**config.mk**
```make
export PLATFORM = ihp-sg13g2
export DESIGN_NAME = paint_scheduler
export DESIGN_NICKNAME = d
export VERILOG_FILES = /design/src/rtl/runner_pkg.sv /design/src/rtl/paint_scheduler_rr_arbiter.sv /design/src/rtl/paint_scheduler.sv
export SDC_FILE = /design/constraint.sdc
export NUM_CORES = 1
export LEC_CHECK = 0
export ABC_AREA = 1
export BUFFER_PORTS_ARGS = -buffer_cell sg13g2_buf_2
export CAP_MARGIN = 20
export CORE_ASPECT_RATIO = 0.75
export CORE_UTILIZATION = 44
export DETAILED_ROUTE_END_ITERATION = 8
export HOLD_SLACK_MARGIN = 0.12
export MAX_ROUTING_LAYER = Metal4
export PLACE_DENSITY_LB_ADDON = 0.1
export SLEW_MARGIN = 20
export SYNTH_ARGS = -nofsm -noshare
export SYNTH_HDL_FRONTEND = slang
export SYNTH_HIERARCHICAL = 1
export SYNTH_SLANG_ARGS = --single-unit
```
**constraint.sdc**
```tcl
create_clock -name clk_33m -period 1.1 [get_ports clk_33m]
set_input_delay 0 -clock clk_33m [delete_from_list [all_inputs] [get_ports clk_33m]]
set_output_delay 0 -clock clk_33m [all_outputs]
set_load 0.02 [all_outputs]
```
**src/rtl/runner_pkg.sv**
```systemverilog
// Shared types for the frame runner: scheduler state encoding and the
// framebuffer pixel-write record at the default framebuffer geometry.
package runner_pkg;

    localparam int PIX_COORD_W = 12;
    localparam int PIX_PAL_W   = 2;

    typedef enum logic [1:0] {
        IDLE  = 2'd0,
        START = 2'd1,
        RUN   = 2'd2,
        DONE  = 2'd3
    } sched_state_t;

    typedef struct packed {
        logic [PIX_COORD_W-1:0] x;
        logic [PIX_COORD_W-1:0] y;
        logic [PIX_PAL_W-1:0]   palette;
    } pix_write_t;

endpackage

```
**src/rtl/paint_scheduler_rr_arbiter.sv**
```systemverilog
// Round-robin arbiter: grants the first requester strictly after the
// pointer, wrapping around, so the previous winner has lowest priority.
module rr_arbiter #(
    parameter int NUM_REQ = 2,
    parameter int PTR_W   = 1
) (
    input  logic [NUM_REQ-1:0] req_i,
    input  logic [PTR_W-1:0]   ptr_i,
    output logic [NUM_REQ-1:0] grant_o,
    output logic [PTR_W-1:0]   grant_idx_o
);

    // Scan from pointer+1 around to pointer; first active request wins.
    always_comb begin
        int         idx;
        logic       found;
        logic [PTR_W-1:0] idx_w;
        grant_o     = '0;
        grant_idx_o = ptr_i;
        found       = 1'b0;
        idx         = 0;
        idx_w       = '0;
        for (int k = 1; k <= NUM_REQ; k++) begin
            idx   = (int'(ptr_i) + k) % NUM_REQ;
            idx_w = PTR_W'(idx);
            if (!found && req_i[idx_w]) begin
                grant_o[idx_w] = 1'b1;
                grant_idx_o    = idx_w;
                found          = 1'b1;
            end
        end
    end

endmodule

```
**src/rtl/paint_scheduler.sv**
```systemverilog
// Frame sequencer and framebuffer write-port arbiter. Restarts all paint
// requesters on each frame_start, shares the write port round-robin,
// signals frame_done when every requester has finished, counts overruns.
module paint_scheduler
    import runner_pkg::*;
#(
    parameter int NUM_REQ = 2,
    parameter int COORD_W = PIX_COORD_W,
    parameter int PAL_W   = PIX_PAL_W,
    parameter int CNT_W   = 8
) (
    input  logic                       clk_33m,
    input  logic                       reset_n,
    input  logic                       frame_start,
    output logic [NUM_REQ-1:0]         req_start,
    input  logic [NUM_REQ-1:0]         req_valid,
    input  logic [NUM_REQ*COORD_W-1:0] req_x,
    input  logic [NUM_REQ*COORD_W-1:0] req_y,
    input  logic [NUM_REQ*PAL_W-1:0]   req_palette,
    output logic [NUM_REQ-1:0]         req_ready,
    input  logic [NUM_REQ-1:0]         req_done,
    output logic                       write_en,
    output logic [COORD_W-1:0]         write_x,
    output logic [COORD_W-1:0]         write_y,
    output logic [PAL_W-1:0]           write_palette,
    output logic                       busy,
    output logic                       frame_done,
    output logic [CNT_W-1:0]           overrun_count
);

    localparam int PTR_W = (NUM_REQ > 1) ? $clog2(NUM_REQ) : 1;

    function automatic logic [CNT_W-1:0] sat_inc(input logic [CNT_W-1:0] v);
        return (&v) ? v : v + 1'b1;
    endfunction

    sched_state_t        state_q, state_d;
    logic [NUM_REQ-1:0]  done_q, done_d;
    logic                pend_q, pend_d;
    logic [PTR_W-1:0]    ptr_q, ptr_d;
    logic [CNT_W-1:0]    ovr_q, ovr_d;
    logic [NUM_REQ-1:0]  start_q, start_d;
    logic                busy_q, busy_d;
    logic                fdone_q, fdone_d;
    logic                wen_q, wen_d;
    logic [COORD_W-1:0]  wx_q, wx_d;
    logic [COORD_W-1:0]  wy_q, wy_d;
    logic [PAL_W-1:0]    wpal_q, wpal_d;

    logic [NUM_REQ-1:0]  arb_req;
    logic [NUM_REQ-1:0]  grant;
    logic [PTR_W-1:0]    grant_idx;
    logic                accept;
    logic [NUM_REQ-1:0]  done_set;

    // Only unfinished requesters compete, and only while painting.
    assign arb_req = req_valid & ~done_q & {NUM_REQ{state_q == RUN}};

    rr_arbiter #(
        .NUM_REQ (NUM_REQ),
        .PTR_W   (PTR_W)
    ) u_arb (
        .req_i       (arb_req),
        .ptr_i       (ptr_q),
        .grant_o     (grant),
        .grant_idx_o (grant_idx)
    );

    assign req_ready = grant;
    assign accept    = |grant;
    assign done_set  = done_q | req_done;

    // Next-state: frame sequencing, completion tracking, overrun accounting, write capture.
    always_comb begin
        state_d = state_q;
        done_d  = done_q;
        pend_d  = pend_q;
        ovr_d   = ovr_q;
        ptr_d   = accept ? grant_idx : ptr_q;
        wen_d   = accept;
        wx_d    = wx_q;
        wy_d    = wy_q;
        wpal_d  = wpal_q;
        if (accept) begin
            wx_d   = req_x[int'(grant_idx)*COORD_W +: COORD_W];
            wy_d   = req_y[int'(grant_idx)*COORD_W +: COORD_W];
            wpal_d = req_palette[int'(grant_idx)*PAL_W +: PAL_W];
        end
        case (state_q)
            IDLE: begin
                if (frame_start) state_d = START;
            end
            START: begin
                // A second frame_start here is redundant: requesters are already restarting.
                state_d = RUN;
            end
            RUN: begin
                done_d = done_set;
                if (&done_set) begin
                    // Completion beats a coincident frame_start; that start is deferred.
                    state_d = DONE;
                    pend_d  = frame_start;
                end else if (frame_start) begin
                    ovr_d   = sat_inc(ovr_q);
                    state_d = START;
                end
            end
            DONE: begin
                state_d = (pend_q || frame_start) ? START : IDLE;
                pend_d  = 1'b0;
            end
            default: state_d = IDLE;
        endcase
        if (state_d == START) done_d = '0;
        start_d = (state_d == START) ? {NUM_REQ{1'b1}} : '0;
        fdone_d = (state_d == DONE);
        busy_d  = (state_d == START) || (state_d == RUN);
    end

    // State and registered outputs; reset drops everything including an in-flight write.
    always_ff @(posedge clk_33m or negedge reset_n) begin
        if (!reset_n) begin
            state_q <= IDLE;
            done_q  <= '0;
            pend_q  <= 1'b0;
            ptr_q   <= PTR_W'(NUM_REQ - 1);
            ovr_q   <= '0;
            start_q <= '0;
            busy_q  <= 1'b0;
            fdone_q <= 1'b0;
            wen_q   <= 1'b0;
            wx_q    <= '0;
            wy_q    <= '0;
            wpal_q  <= '0;
        end else begin
            state_q <= state_d;
            done_q  <= done_d;
            pend_q  <= pend_d;
            ptr_q   <= ptr_d;
            ovr_q   <= ovr_d;
            start_q <= start_d;
            busy_q  <= busy_d;
            fdone_q <= fdone_d;
            wen_q   <= wen_d;
            wx_q    <= wx_d;
            wy_q    <= wy_d;
            wpal_q  <= wpal_d;
        end
    end

    assign req_start     = start_q;
    assign busy          = busy_q;
    assign frame_done    = fdone_q;
    assign overrun_count = ovr_q;
    assign write_en      = wen_q;
    assign write_x       = wx_q;
    assign write_y       = wy_q;
    assign write_palette = wpal_q;

endmodule

```
# Yosys cells after proc, flatten, opt, wreduce, memory -nomap -nowiden
# Cells that the tools add are included.
# totals
register_bits	45
input_bits	59
out_inout_bits	41
# classes
add_sub_neg	3
mul	1
order_cmp	4
eq_ne	7
shift	3
n_mux	22
n_bitwise	7
n_reduce_logical	14
# ops
operator	count
24-bit by 32-bit variable part select with 12-bit output	1
24-bit by 6-bit variable part select with 12-bit output	1
2-bit 2-to-1 mux	7
1-bit 2-to-1 mux	11
8-bit by 1-bit adder with 8-bit output, second input constant	1
2-bit equality test, second input constant	4
2-bit case mux with 4 select lines	1
8-bit AND reduction	1
2-bit AND	2
2-bit by 1-bit equality test with 1-bit output, second input constant	2
1-bit by 2-bit < comparator with 1-bit output, second input constant	2
2-bit OR	2
2-bit AND reduction	2
4-bit AND reduction	1
2-bit nonzero test	2
4-bit by 3-bit variable part select with 2-bit output	1
1-bit logical AND	3
1-bit by 2-bit multiplier with 3-bit output, second input constant	1
1-bit adder, second input constant	2
1-bit demux with 1-bit select	2
1-bit >= comparator, second input constant	2
2-bit logical NOT	1
1-bit logical OR	2
2-bit by 1-bit inequality test with 1-bit output, second input constant	1
other kinds (5)	6

# Depth between registers and ports, before layout
# Gate-level depths: netlist of run 1.
# depth
depth_word	11
ltp_mapped	11
mapped_depth_nobuf	9

# By module
# Netlist of run 1, hierarchy kept.
# modules_own_cells
mod	n_inst	cells_each	area_per_inst_um2	seq_area_each_um2
paint_scheduler	1	251	3843.7	2155.5
rr_arbiter	1	8	59.9	0.0

# Worst setup path before layout of run 1
# No wires, ideal clock.
# synth_path
path_type	reg-to-reg
startpoint	reg state_q[0]
endpoint	reg wy_q[3], in the netlist write_y[3]
setup_time_ns	0.128
arrival_ns	1.111
required_time_ns	0.972
setup_slack_ns	-0.139
path_stages_with_launch	11
synth_period_minus_slack_ns	1.239
cell_sequence	dfrbpq_1 inv_2 nand2_2 nor3_1 inv_2 a21oi_1 nor2_1 buf_2 buf_1 a21oi_1 a22oi_1
# synth_via
elab_cells_between_ends	17
cone_classes	mul: 1; eq/ne: 1; shift: 1; mux: 9; bitwise: 2; reduce/logical: 3
# synth_rtl
item	line_no	source
start: declaration	paint_scheduler.sv:37	sched_state_t state_q, state_d;
start signal: assignment	paint_scheduler.sv:136	state_q <= state_d;
2-bit equality test *	paint_scheduler.sv:57	assign arb_req = req_valid & ~done_q & {NUM_REQ{state_q == RUN}};
2-bit AND *	paint_scheduler.sv:57	
net arb_req[0]	paint_scheduler.sv:50	logic [NUM_REQ-1:0] arb_req;
1-bit 2-to-1 mux (not written as such) (2 in a row)	paint_scheduler_rr_arbiter.sv:26	if (!found && req_i[idx_w]) begin
1-bit 2-to-1 mux	paint_scheduler_rr_arbiter.sv:26	
1-bit logical NOT	paint_scheduler_rr_arbiter.sv:26	
1-bit logical AND	paint_scheduler_rr_arbiter.sv:26	
2-bit 2-to-1 mux *	paint_scheduler_rr_arbiter.sv:26	
net req_ready[0]	paint_scheduler.sv:20	output logic [NUM_REQ-1:0] req_ready,
2-bit OR reduction *	paint_scheduler.sv:70	assign accept = |grant;
end signal: assignment	paint_scheduler.sv:146	wy_q <= wy_d;
end: declaration	paint_scheduler.sv:47	logic [COORD_W-1:0] wy_q, wy_d;
# Mark *: on every way through the listed nets, which the timed path passes. The rest lies on a longest branch. The select of a mux whose other input is x is not followed.
# A chain may end at the register's enable or synchronous reset.

# Worst setup path after layout of run 1
# layout_path
startpoint	reg state_q[0]
endpoint	reg wx_q[9], in the netlist write_x[9]
# layout_via
elab_chain_len	10
elab_cells_between_ends	17
cone_classes	mul: 1; eq/ne: 1; shift: 1; mux: 9; bitwise: 2; reduce/logical: 3
# layout_rtl
item	line_no	source
2-bit equality test *	paint_scheduler.sv:57	
2-bit AND *	paint_scheduler.sv:57	
net arb_req[1]	paint_scheduler.sv:50	
1-bit 2-to-1 mux (not written as such) (2 in a row)	paint_scheduler_rr_arbiter.sv:26	
1-bit 2-to-1 mux	paint_scheduler_rr_arbiter.sv:26	
1-bit logical NOT	paint_scheduler_rr_arbiter.sv:26	
1-bit logical AND	paint_scheduler_rr_arbiter.sv:26	
1-bit 2-to-1 mux	paint_scheduler_rr_arbiter.sv:26	
1-bit by 2-bit multiplier with 3-bit output	paint_scheduler.sv:85	wx_d = req_x[int'(grant_idx)*COORD_W +: COORD_W];
24-bit by 32-bit variable part select with 12-bit output	paint_scheduler.sv:85	
end signal: assignment	paint_scheduler.sv:145	wx_q <= wx_d;
end: declaration	paint_scheduler.sv:46	logic [COORD_W-1:0] wx_q, wx_d;
# Marks and branches as above.

==> results of run 1 <==
## layer usage
| layer | wire (um) | up-vias | part of all wire, % |
|---|---|---|---|
| Metal1 | - | 1274 | - |
| Metal2 | 5690 | 1108 | 53 |
| Metal5 | 0 | - | 0 |
| Metal4 | 463 | 0 | 4.3 |
| Metal3 | 4530 | 68 | 42 |
## timing repair
item | in CTS | in global routing
endpoints found under the hold margin | 34 | 0
resized for setup | 35 | 11
setup endpoints to repair | 26 | 36
pin swaps | 11 | 5
setup buffers | 7 | 6
hold buffers | 56 | 0
cloned | 0 | 0
## per-stage QoR
step | TNS [ns] | instance area, um2 | std cells | utilization, % | power (mW)
2_1_floorplan | -0.565 | 3930 | 259 | - | 4.69
3_3_place_gp | 0 | 5120 | 385 | 59.4 | 5.83
3_5_place_dp | -0.984 | 5120 | 385 | 59.4 | 5.88
4_1_cts | -0.649 | 6470 | 461 | 75.1 | 7.04
5_1_grt | -2.46 | 6540 | 464 | 76.0 | 7.52
6_report | -0.332 | 6540 | 464 | 76.0 | 7.13
## registers in the layout, indices dropped and copies added (netlist names)
register / flops
write_x: 12
write_y: 12
overrun_count: 8
done_q: 2
state_q: 2
write_palette: 2
busy: 1
frame_done: 1
pend_q: 1
ptr_q: 1
req_start: 1
write_en: 1
## power by group
group / internal [mW] / switching, mW
combinational: 1.52 / 1.62
clock: 0.311 / 0.359
sequential: 3.10 / 0.234
total: 4.92 / 2.21
## kinds of logic (layout without fill, tap and decap cells)
logic type / Yosys count / count (layout)
AND/OR/NAND/NOR: 83 / 83
buffers and inverters: 64 / 269
AO/OA/AOI/OAI: 63 / 63
flip-flops: 44 / 44
XOR/XNOR: 5 / 5
## Yosys cell counts, drive strengths merged
library cell and number:
nand3 8, a22oi 26, o21ai 4, nand2 55, nor2 16, xor2 2, xnor2 3, inv 51
dfrbpq 44, nand4 1, a21oi 33, buf 13, nor3 3
## worst min-delay path: cells and delay by family
kind,cells,cell delay [ns]
compound gates,1,0.05
buf+inv,4,0.20
simple gates,4,0.21
## worst min-delay path by stage
| stage | startpoint | to | slack [ns] |
|---|---|---|---|
| finish | req_valid[0] | write_y[6] | 0.25 |
| detailed placement | req_palette[1] | write_palette[1] | 0.18 |
| CTS | req_valid[0] | write_y[6] | 0.25 |
| floorplan | reset_n | busy | 0.1 |
| global route | req_valid[0] | write_y[6] | 0.27 |
| global placement | req_x[5] | write_x[5] | 0.18 |
## cells in the final DEF (no fill, tap or decap), types with 13 or more instances in the layout
master | synthesis | routed
a21oi_1 | 33 | 20
nand2_1 | 51 | 49
dlygate4sd3_1 | 0 | 56
a22oi_1 | 26 | 26
dfrbpq_1 | 44 | 42
a21oi_2 | 0 | 13
inv_1 | 46 | 49
buf_2 | 4 | 107
buf_1 | 8 | 24
buf_8 | 0 | 15
## area by class of cell
type / count / area, um2 / share of cell area [%]
flip-flops and latches: 44 / 2160 / 33.0
clock buffers: 9 / 131 / 2.00
clock inverters: 4 / 21.8 / 0.333
repair buffers: 205 / 2490 / 38.0
inverters: 51 / 296 / 4.52
multi-input cells: 151 / 1450 / 22.2
==> summary.txt, run 1 <==
Outcome
  • Status: finished with violations
  • Failing checks: negative setup slack

Detailed routing
  • Routed wire length: roughly 11000 um
  • Routed wire per std cell: between 20 and 25 um
  • Initial drt markers: between 70 and 80
  • Drt pass-1 iters: 4
  • Residual DRC: 0
  • Total number of vias: ~2500
  • Vias per cell: 5.28
  • Post-route ant nets: 0

Min path
  • WHS Path Cells: 9
  • Hold Crit Class: primary input to flop

GRT
  • Gr busiest metal: Metal2
  • Metal4 global-route usage: 0.428%
  • Total overflow reported by the global router: 0
  • Number of global-route vias before repair: between 2000 and 3000
  • Pin count of the biggest net entering global routing: 9
  • Metal2 GRT Util: 21.5%
  • Metal3 GRT Util: around 13%
  • First-pass GRT wire length: between 15000 and 20000 um
  • Overall Global Routing Usage: 11.7%
  • Initial antenna violation count: 0

Clocking
  • Worst skew pair latency: about 0.23 ns
  • Root buf cell: buf_4
  • TritonCTS Sinks: 44
  • CTS max path bufs: 2
  • H-tree depth: 3
  • CTS Buf Count: 9
  • Clk pin slew, worst setup/hold paths: 0.04 ns
  • TritonCTS clock tree: done

Synthesis
  • Simple-gate share of the synthesized area: between 15 and 20%
  • Post-synthesis mux area share: 0%
  • Syn Nets: roughly 320
  • Xor/xnor cell area share of the yosys netlist: 1.86%
  • Post-synthesis cell type count: 19
  • Mean post-synth cell area: around 15 um2
  • Share of the synthesized area in the top cell type: around 55%
  • Sequential-to-total area share from yosys stat: 55.2%
  • Post-Syn Instances: ~260
  • Top area cells in the synthesized netlist: dfrbpq_1 (55%), nand2_1 (9.5%), a21oi_1 (7.7%), a22oi_1 (7.2%), inv_1 (6.4%)
  • Compound-cell area share of the yosys netlist: between 10% and 20%
  • Synth Register Bits: 44
  • Synthesized cell area: a little under 0.004 mm2
  • Largest family of logic cells by synthesized area: simple AND/OR/NAND/NOR gates
  • Warnings, synthesis: 4
  • Dominant cell type by area after synthesis: dfrbpq_1

Floorplanning
  • Die ar.: between 0.015 and 0.02 mm2
  • Die Ht: 117 um
  • Tapcells inserted: 0
  • # IOs: 100
  • Row count: 21
  • Die X: ~140 um
  • Initial Util: a little under half
  • Total core area: roughly 0.0086 mm2

Setup path
  • R2R depth: 11
  • Worst setup path end: write_x[9]
  • Worst Setup Start Kind: flop
  • Reg2Reg Setup Slack: -0.06 ns
  • CP arrival: 1.25 ns
  • Critical Path Max Stage Delay: roughly 0.19 ns
  • Worst setup EP type: flop
  • Crit path from: state_q[0]
  • R2R Path End: write_x[9]
  • Setup CP Type: flop to flop
  • RR Startpoint: state_q[0]
  • Worst EP required: between 1 and 1.5 ns
  • Slowest stage cell, crit path: dfrbpq_2
  • Worst-path maximum fanout: 8
  • Critical path's top delay family: buffers and inverters
  • Crit path cell chain: inv_2 -> nand2_2 -> nor3_2 -> buf_2 -> inv_2 -> a21oi_2 -> nor2_2 -> buf_8 -> buf_16 -> buf_8 -> a22oi_1
  • Crit path depth: 11
  • Worst path bufs/invs: 6

Cells and area
  • Area grow syn2layout: 67.6%
  • NumNets Final: 521
  • Share of cells above drive strength 1: between 30% and 40%
  • Fill count: 368
  • Number of inserted diodes: 0

Timing
  • Setup Viol. Count Final: 14
  • Fmax achieved: 863 MHz
  • Min Hold Slack: 0.254 ns
  • Final hold violation count: 0
  • Rel. slew slack: between 90% and 100%
  • Worst Skew: roughly 0.0046 ns
  • Fin. max-slew vios: 0
  • Final Cycle Share: 105%
  • RSZ-0062 raised after global routing: yes
  • Max-fanout violation count: 0
  • Tightest Pin Transition: around 0.23 ns
  • Min cycle time layout: 1.16 ns
  • PnR worst setup slack: -0.0586 ns

Pwr
  • Pwr dens: around 1100 mW/mm2
  • Static leakage: 191 nW
  • Max rail drop VDD: around 17 mV

Job
  • Max-cap violations: 0

Placed design
  • Buffers on Ports: 99
  • Post-Place Setup Slack: -0.0993 ns
  • Dpl hpwl: between 7000 and 8000 um
  • Gpl congestion: around 0.66
No activity file was read; power rests on OpenSTA's default activity.
==> run 2, diff against run 1 <==
--- a/config.mk
+++ b/config.mk
@@ -9,7 +9,7 @@
 export BUFFER_PORTS_ARGS = -buffer_cell sg13g2_buf_2
 export CAP_MARGIN = 20
 export CORE_ASPECT_RATIO = 0.75
-export CORE_UTILIZATION = 44
+export CORE_UTILIZATION = 46
 export DETAILED_ROUTE_END_ITERATION = 8
 export HOLD_SLACK_MARGIN = 0.12
 export MAX_ROUTING_LAYER = Metal4
@@ -17,5 +17,4 @@
 export SLEW_MARGIN = 20
 export SYNTH_ARGS = -nofsm -noshare
 export SYNTH_HDL_FRONTEND = slang
-export SYNTH_HIERARCHICAL = 1
 export SYNTH_SLANG_ARGS = --single-unit
==> constraint.sdc (replaced) <==
create_clock -name clk_33m -period 1.1 [get_ports clk_33m]
set_input_delay 0 -clock clk_33m [delete_from_list [all_inputs] [get_ports clk_33m]]
set_output_delay 0 -clock clk_33m [all_outputs]
set_load 0.05 [all_outputs]
==> run 2 against run 1 <==
The flow still finishes with violations (negative setup slack); via count rose by 4.9%; clock power grew 5.2%; fmax is 4.2% higher; utilization shrank 0.82 points; sequential power up 2%; register-to-register slack improved by 0.05 ns; routed wire length increased by 5.8%; global-route usage is essentially flat; final area rose by 7.8%; combinational power is 22% higher; total power rose by 11%; final cell count rose by 12%; critical endpoint is now write_x[1].
==> summary.txt, run 2 <==
Outcome
  • Status: finished with violations
  • Failing checks: negative setup slack

Clocking
  • H-tree depth: 3
  • Root buf cell: buf_4
  • Clk pin slew, worst setup/hold paths: about 0.050 ns
  • CTS Buf Count: 9
  • Worst skew pair latency: between 0.2 and 0.25 ns
  • TritonCTS clock tree: done
  • TritonCTS Sinks: 44
  • CTS max path bufs: 2

Cells and area
  • Most frequent cells in the layout: buf_2 (105), nand2_1 (95), dlygate4sd3_1 (57)
  • Area grow syn2layout: 59.3%
  • Final non-filler cell total: 521
  • Design area: 0.00705 mm2
  • Share of cells above drive strength 1: 34.9%
  • Final Util: roughly 75%
  • Most common cell after layout, fill and taps aside: buf_2
  • Number of inserted diodes: 0
  • NumNets Final: roughly 580

Timing
  • Min cycle time layout: 1.11 ns
  • RSZ-0062 raised after global routing: yes
  • Fin. max-slew vios: 0
  • Tightest Pin Transition: approximately 0.21 ns
  • PnR worst setup slack: -0.0123 ns
  • Final Cycle Share: 101%
  • Setup Viol. Count Final: 1
  • Final hold violation count: 0
  • Rel. slew slack: approximately nine tenths
  • Worst Skew: between 0.005 and 0.006 ns
  • Max-fanout violation count: 0
  • Min Hold Slack: a little under 0.2 ns
  • Fmax achieved: 899 MHz

Setup path
  • Worst EP required: between 1 and 1.5 ns
  • Worst-path maximum fanout: 5
  • Setup CP Type: flop to flop
  • R2R Path End: write_x[1]
  • R2R depth: 10
  • Worst setup EP type: flop
  • Crit path from: state_q[1]
  • Worst setup path end: write_x[1]
  • RR Startpoint: state_q[1]
  • Reg2Reg Setup Slack: -0.01 ns
  • Worst Setup Start Kind: flop
  • CP arrival: between 1 and 1.5 ns

Synthesis
  • Top-count cell post-synth: nand2_1
  • Syn Nets: approximately 370
  • Synthesized cell area: between 0.004 and 0.005 mm2
  • Warnings, synthesis: 1
  • Post-Syn Instances: ~310
  • Synth top cells by count: nand2_1 (107), inv_1 (45), dfrbpq_1 (44), o21ai_1 (31), nand2b_2 (19)
  • Sequential-to-total area share from yosys stat: 48.7%
  • Mean post-synth cell area: 14.4 um2
  • Synth Register Bits: between 40 and 50
  • Top FF cell, synth: dfrbpq_1
  • Post-synthesis cell type count: 23
  • Top area cells in the synthesized netlist: dfrbpq_1 (49%), nand2_1 (18%), o21ai_1 (6.4%), nand2b_2 (6.2%), inv_1 (5.5%)
  • Share of the synthesized area in the top cell type: 48.7%
  • Dominant cell type by area after synthesis: dfrbpq_1

Detailed routing
  • Initial drt markers: 90
  • Routed wire per std cell: 21.7 um
  • Total number of vias: between 2000 and 3000
  • Vias per cell: 4.93
  • Routed wire length: 11300 um
  • Residual DRC: 0
  • Drt pass-1 iters: 4
  • Routed Metal4 length: around 490 um
  • Metal3 Wirelength: between 4000 and 5000 um
  • Wire length on Metal2: 6260 um
  • Post-route ant nets: 0

Pwr
  • P_sw: ~2.9 mW
  • Pwr dens: approximately 1100 mW/mm2
  • Clk pwr share: approximately 8.9%
  • Share of power burned in registers: 42.9%
  • Net Sw Frac: 36.3%
  • P_int: 5.06 mW
  • Static leakage: between 200 and 250 nW
  • Combinational group share of total power: between 40% and 50%
  • Max rail drop VDD: 20.0 mV

Floorplanning
  • # IOs: 100
  • Row count: 22
  • Die Ht: between 100 and 150 um
  • Die X: about 150 um
  • Tapcells inserted: 0
  • Die ar.: 0.0178 mm2
  • Initial Util: 47.2%
  • Total core area: about 0.0094 mm2

Placed design
  • Buffers on Ports: just under 100
  • Dpl hpwl: about 7400 um
  • Gpl congestion: between 0.6 and 0.7
  • Dpl cells: approximately 420
  • Area post-placement: approximately 0.0054 mm2

GRT
  • Gr busiest metal: Metal2
  • Metal4 global-route usage: less than 1%
  • Metal2 GRT Util: between 20% and 30%
  • Number of global-route vias before repair: ~2600
  • Overall Global Routing Usage: a little under an eighth
  • Initial antenna violation count: 0
  • Metal3 GRT Util: approximately an eighth
  • First-pass GRT wire length: roughly 17000 um
  • Pin count of the biggest net entering global routing: 9
  • Total overflow reported by the global router: 0

Job
  • Max-cap violations: 0

Min path
  • Hold Crit Class: primary input to flop
run 2: worst max-delay path, cell delays in order (launching register included):
cell	delay, ns
dfrbpq_2	0.22
inv_4	0.03
nor2_2	0.07
nand2_2	0.08
o21ai_1	0.13
buf_4	0.14
buf_8	0.09
buf_2	0.08
o21ai_1	0.04
nand2_1	0.05
nand2_1	0.06
run 2: through the flow:
| stage | total power [mW] | worst slack (ns) | setup TNS (ns) |
|---|---|---|---|
| final | 7.93 | -0.0123 | -0.0123 |
| after global routing | 8.34 | -0.0729 | -1.54 |
| after CTS | 7.44 | 0.000226 | 0 |
| after detailed placement | 6.48 | -0.00284 | -0.00363 |
| after global placement | 6.44 | 0.0174 | 0 |
| after floorplan | 5.67 | 0.0313 | 0 |
run 2: repair_timing:
| item | 4_1_cts | 5_1_grt |
|---|---|---|
| hold endpoints to repair | 38 | 0 |
| hold buffers | 57 | 0 |
| setup buffers | 12 | 15 |
| endpoints found under the setup margin | 12 | 40 |
| resized for setup | 16 | 41 |
| pin swaps | 3 | 13 |
run 2: worst min-delay path by stage:
| stage | startpoint | endpoint | depth (start not counted) |
|---|---|---|---|
| floorplan | reset_n | busy | 0 |
| global placement | req_done[0] | done_q[0] | 3 |
| detailed placement | req_done[0] | done_q[0] | 3 |
| CTS | req_valid[0] | write_en | 6 |
| global route | req_valid[0] | write_en | 6 |
| finish | req_valid[0] | write_en | 6 |
run 2: cell families after synthesis:
logic type | after synthesis | synth area share, %
and+or+nand+nor | 160 | 30.6
buffers and inverters | 62 | 11.5
DFF | 44 | 48.7
AOI/OAI and AO/OA | 37 | 7.58
xor gates and xnor gates | 5 | 1.64
run 2: area by class of cell:
class	instances	area [um2]
repair buffers	210	2600
fillers	398	2330
flip-flops and latches	44	2160
multi-input cells	202	1830
inverters	49	290
clock buffers	12	152
clock inverters	4	21.8
run 2: metal layers:
layer	vias up	part of all wire, %
Metal3	78	40
Metal5	-	0
Metal2	1105	55
Metal1	1387	-
Metal4	0	4.3
run 2: power by group through the flow:
| stage | clock network [mW] | registers [mW] | logic [mW] |
|---|---|---|---|
| 2_1_floorplan | 0 | 4.32 | 1.35 |
| 3_3_place_gp | 0 | 3.42 | 3.02 |
| 3_5_place_dp | 0 | 3.42 | 3.06 |
| 4_1_cts | 0.721 | 3.40 | 3.32 |
| 5_1_grt | 0.782 | 3.46 | 4.10 |
| 6_report | 0.706 | 3.40 | 3.83 |
==> run 3, diff against run 2 <==
--- a/config.mk
+++ b/config.mk
@@ -5,11 +5,10 @@
 export SDC_FILE = /design/constraint.sdc
 export NUM_CORES = 1
 export LEC_CHECK = 0
-export ABC_AREA = 1
 export BUFFER_PORTS_ARGS = -buffer_cell sg13g2_buf_2
 export CAP_MARGIN = 20
 export CORE_ASPECT_RATIO = 0.75
-export CORE_UTILIZATION = 46
+export CORE_UTILIZATION = 44
 export DETAILED_ROUTE_END_ITERATION = 8
 export HOLD_SLACK_MARGIN = 0.12
 export MAX_ROUTING_LAYER = Metal4
==> run 3 against run 2 <==
The flow now finishes without violations; synthesized cell count down 25%; clock power is 5.2% lower; die area decreased by 5.0%; worst setup slack gained 0.058 ns; sequential share of layout area rose by 4.8 points; largest cell class is now registers; sequential power shrank 1%; final area shrank 14%.
==> summary.txt, run 3 <==
Synthesis
  • Synth Register Bits: 44
  • Mean post-synth cell area: roughly 17 um2
  • Top area cells in the synthesized netlist: dfrbpq_1 (55%), a221oi_1 (9.2%), inv_1 (7.4%), nor2_1 (5.5%), buf_8 (4.2%)
  • Top FF cell, synth: dfrbpq_1
  • Share of the synthesized area in the top cell type: between 50% and 60%
  • Post-synthesis cell type count: 27
  • Dominant cell type by area after synthesis: dfrbpq_1
  • Sequential-to-total area share from yosys stat: a little over half
  • Synthesized cell area: 0.00395 mm2
  • Warnings, synthesis: 1
  • Synth top cells by count: inv_1 (54), dfrbpq_1 (44), nor2_1 (30), a221oi_1 (25)
  • Post-Syn Instances: ~230
  • Syn Nets: 290
  • Top-count cell post-synth: inv_1

Clocking
  • Worst skew pair latency: between 0.2 and 0.25 ns
  • Clk pin slew, worst setup/hold paths: approximately 0.05 ns
  • CTS Buf Count: 9
  • CTS max path bufs: 2
  • Root buf cell: buf_4
  • TritonCTS Sinks: 44
  • TritonCTS clock tree: done
  • H-tree depth: 3

GRT
  • Total overflow reported by the global router: 0
  • First-pass GRT wire length: between 15000 and 20000 um
  • Number of global-route vias before repair: between 2000 and 2500
  • Initial antenna violation count: 0
  • Pin count of the biggest net entering global routing: 9
  • Overall Global Routing Usage: 11.7%

Timing
  • Rel. slew slack: between 90% and 100%
  • Min cycle time layout: ~1.1 ns
  • Fmax achieved: between 900 and 1000 MHz
  • RSZ-0062 raised after global routing: yes
  • Final Cycle Share: between 90% and 100%
  • Final hold violation count: 0
  • Tightest Pin Transition: approximately 0.25 ns
  • Worst Skew: between 0.007 and 0.008 ns
  • PnR worst setup slack: approximately 0.046 ns
  • Setup Viol. Count Final: 0
  • Fin. max-slew vios: 0
  • Max-fanout violation count: 0

Setup path
  • Slowest stage cell, crit path: dlygate4sd3_1
  • Critical Path Max Stage Delay: about 0.36 ns
  • Worst setup EP type: flop
  • Setup CP Type: primary input to flop
  • Critical path's top delay family: buffers and inverters
  • CP arrival: ~1.1 ns
  • Worst EP required: approximately 1.2 ns
  • Worst-path maximum fanout: 8
  • Reg2Reg Setup Slack: about 0.046 ns
  • Worst path bufs/invs: 4
  • Worst Setup Start Kind: primary input
  • Crit path cell chain: dlygate4sd3_1 -> buf_2 -> nor2b_2 -> a21oi_2 -> nor2b_2 -> buf_1 -> buf_2 -> a221oi_1

Floorplanning
  • Tapcells inserted: 0
  • Row count: 21
  • Die X: 144 um
  • Die ar.: 0.0169 mm2
  • # IOs: 100
  • Initial Util: between 40% and 50%
  • Total core area: about 0.0086 mm2
  • Die Ht: roughly 120 um

Cells and area
  • Share of cells above drive strength 1: roughly a third
  • Area grow syn2layout: 53.9%
  • Final non-filler cell total: around 420
  • Most frequent cells in the layout: buf_2 (103), inv_1 (58), dlygate4sd3_1 (58)
  • Final Util: a little over two thirds
  • Most common cell after layout, fill and taps aside: buf_2
  • NumNets Final: ~480
  • Number of inserted diodes: 0

Placed design
  • Gpl congestion: between 0.6 and 0.7
  • Dpl hpwl: ~7200 um
  • Dpl cells: between 300 and 400
  • Post-Place Setup Slack: -0.0193 ns
  • Buffers on Ports: 99

Detailed routing
  • Routed Metal4 length: 173 um
  • Initial drt markers: just under 80
  • Metal3 Wirelength: ~4300 um
  • Total number of vias: 2230
  • Vias per cell: between 5 and 6
  • Highest Signal Layer: Metal4
  • Post-route ant nets: 0
  • Routed wire per std cell: approximately 25 um
  • Drt pass-1 iters: 4
  • Routed wire length: between 10000 and 15000 um
  • Wire length on Metal2: just under 6000 um
  • Residual DRC: 0

Min path
  • Hold Crit Class: flop to flop

Pwr
  • Static leakage: roughly 210 nW
  • Total chip power: between 6 and 7 mW
  • P_int: between 4 and 5 mW
  • Clk pwr share: under 10%
  • Combinational group share of total power: just over 40%
  • Max rail drop VDD: 13.1 mV
  • P_sw: approximately 2.4 mW
  • Share of power burned in registers: 49.5%
  • Net Sw Frac: between 30% and 40%
  • Pwr dens: ~1100 mW/mm2

Job
  • Max-cap violations: 0

Outcome
  • Status: complete, no violations
run 3: cell count changes after synthesis, moves of 5 or more:
cell	delta
mux2_1	+5
buf_8	+6
a221oi_1	+25
nand2_1	-101
inv_1	+9
nand3_1	-7
nand2b_2	-18
nor2_1	+18
o21ai_1	-23
or2_1	+5
run 3: area by class of cell:
type / instances / area [um2]
clock buffers: 9 / 131
clock inverters: 4 / 21.8
fillers: 402 / 2570
inverters: 54 / 294
multi-input cells: 122 / 1320
flip-flops and latches: 44 / 2160
repair buffers: 189 / 2160
run 3: path summary, 6_finish.rpt:
kind	depth (start not counted)	end	startpoint
worst max-delay path	8	write_x[6]	req_valid[1]
worst min-delay path	2	write_x[11]	write_x[11]
worst max register to register	6	write_x[6]	state_q[0]
worst min register to register	2	write_x[11]	write_x[11]
max in group asynchronous	4	write_x[7]	reset_n
min in group asynchronous	2	write_palette[1]	reset_n
run 3: tightest hold or removal path: cells and delay by family, from the launching register on:
| family | cells | cell delay, ns |
|---|---|---|
| flops | 1 | 0.18 |
| simple gates | 1 | 0.04 |
| compound gates | 1 | 0.04 |
run 3: kinds of logic (layout without fill, tap and decap cells):
kind of cell | count (synthesis) | after routing | share of synthesized area (%)
buf+inv | 65 | 256 | 12.9
xor+xnor | 1 | 1 | 0.367
simple gates | 69 | 69 | 15.1
flops | 44 | 44 | 54.6
mux | 5 | 5 | 2.30
compound gates | 47 | 47 | 14.7
run 3: power by group through the flow:
| stage | clock network, mW | logic, mW | registers [mW] |
|---|---|---|---|
| after floorplan | 0 | 0.947 | 4.25 |
| after detailed placement | 0 | 2.53 | 3.37 |
| after CTS | 0.685 | 2.69 | 3.35 |
| after global routing | 0.751 | 2.97 | 3.41 |
| after global placement | 0 | 2.49 | 3.37 |
| final | 0.669 | 2.76 | 3.35 |
run 3: layer usage:
layer | GRT usage [%] | vias up
Metal2 | 22.9 | 1015
Metal1 | - | 1178
Metal4 | 0 | 0
Metal3 | 12.1 | 37
Metal5 | - | -
run 3: timing repair:
action,CTS,global route
hold buffers,58,0
resized for setup,6,15
setup buffers,2,7
setup endpoints to repair,16,22
endpoints found under the hold margin,38,0
pin swaps,0,6
run 3: stage by stage:
stage               setup TNS (ns)  hold WS [ns]  cell area (um2)
floorplan                        0        0.0970             3950
global placement                 0         0.174             4820
detailed placement         -0.0563         0.178             4820
CTS                              0         0.298             5960
global route                -0.297         0.292             6080
finish                           0         0.293             6080
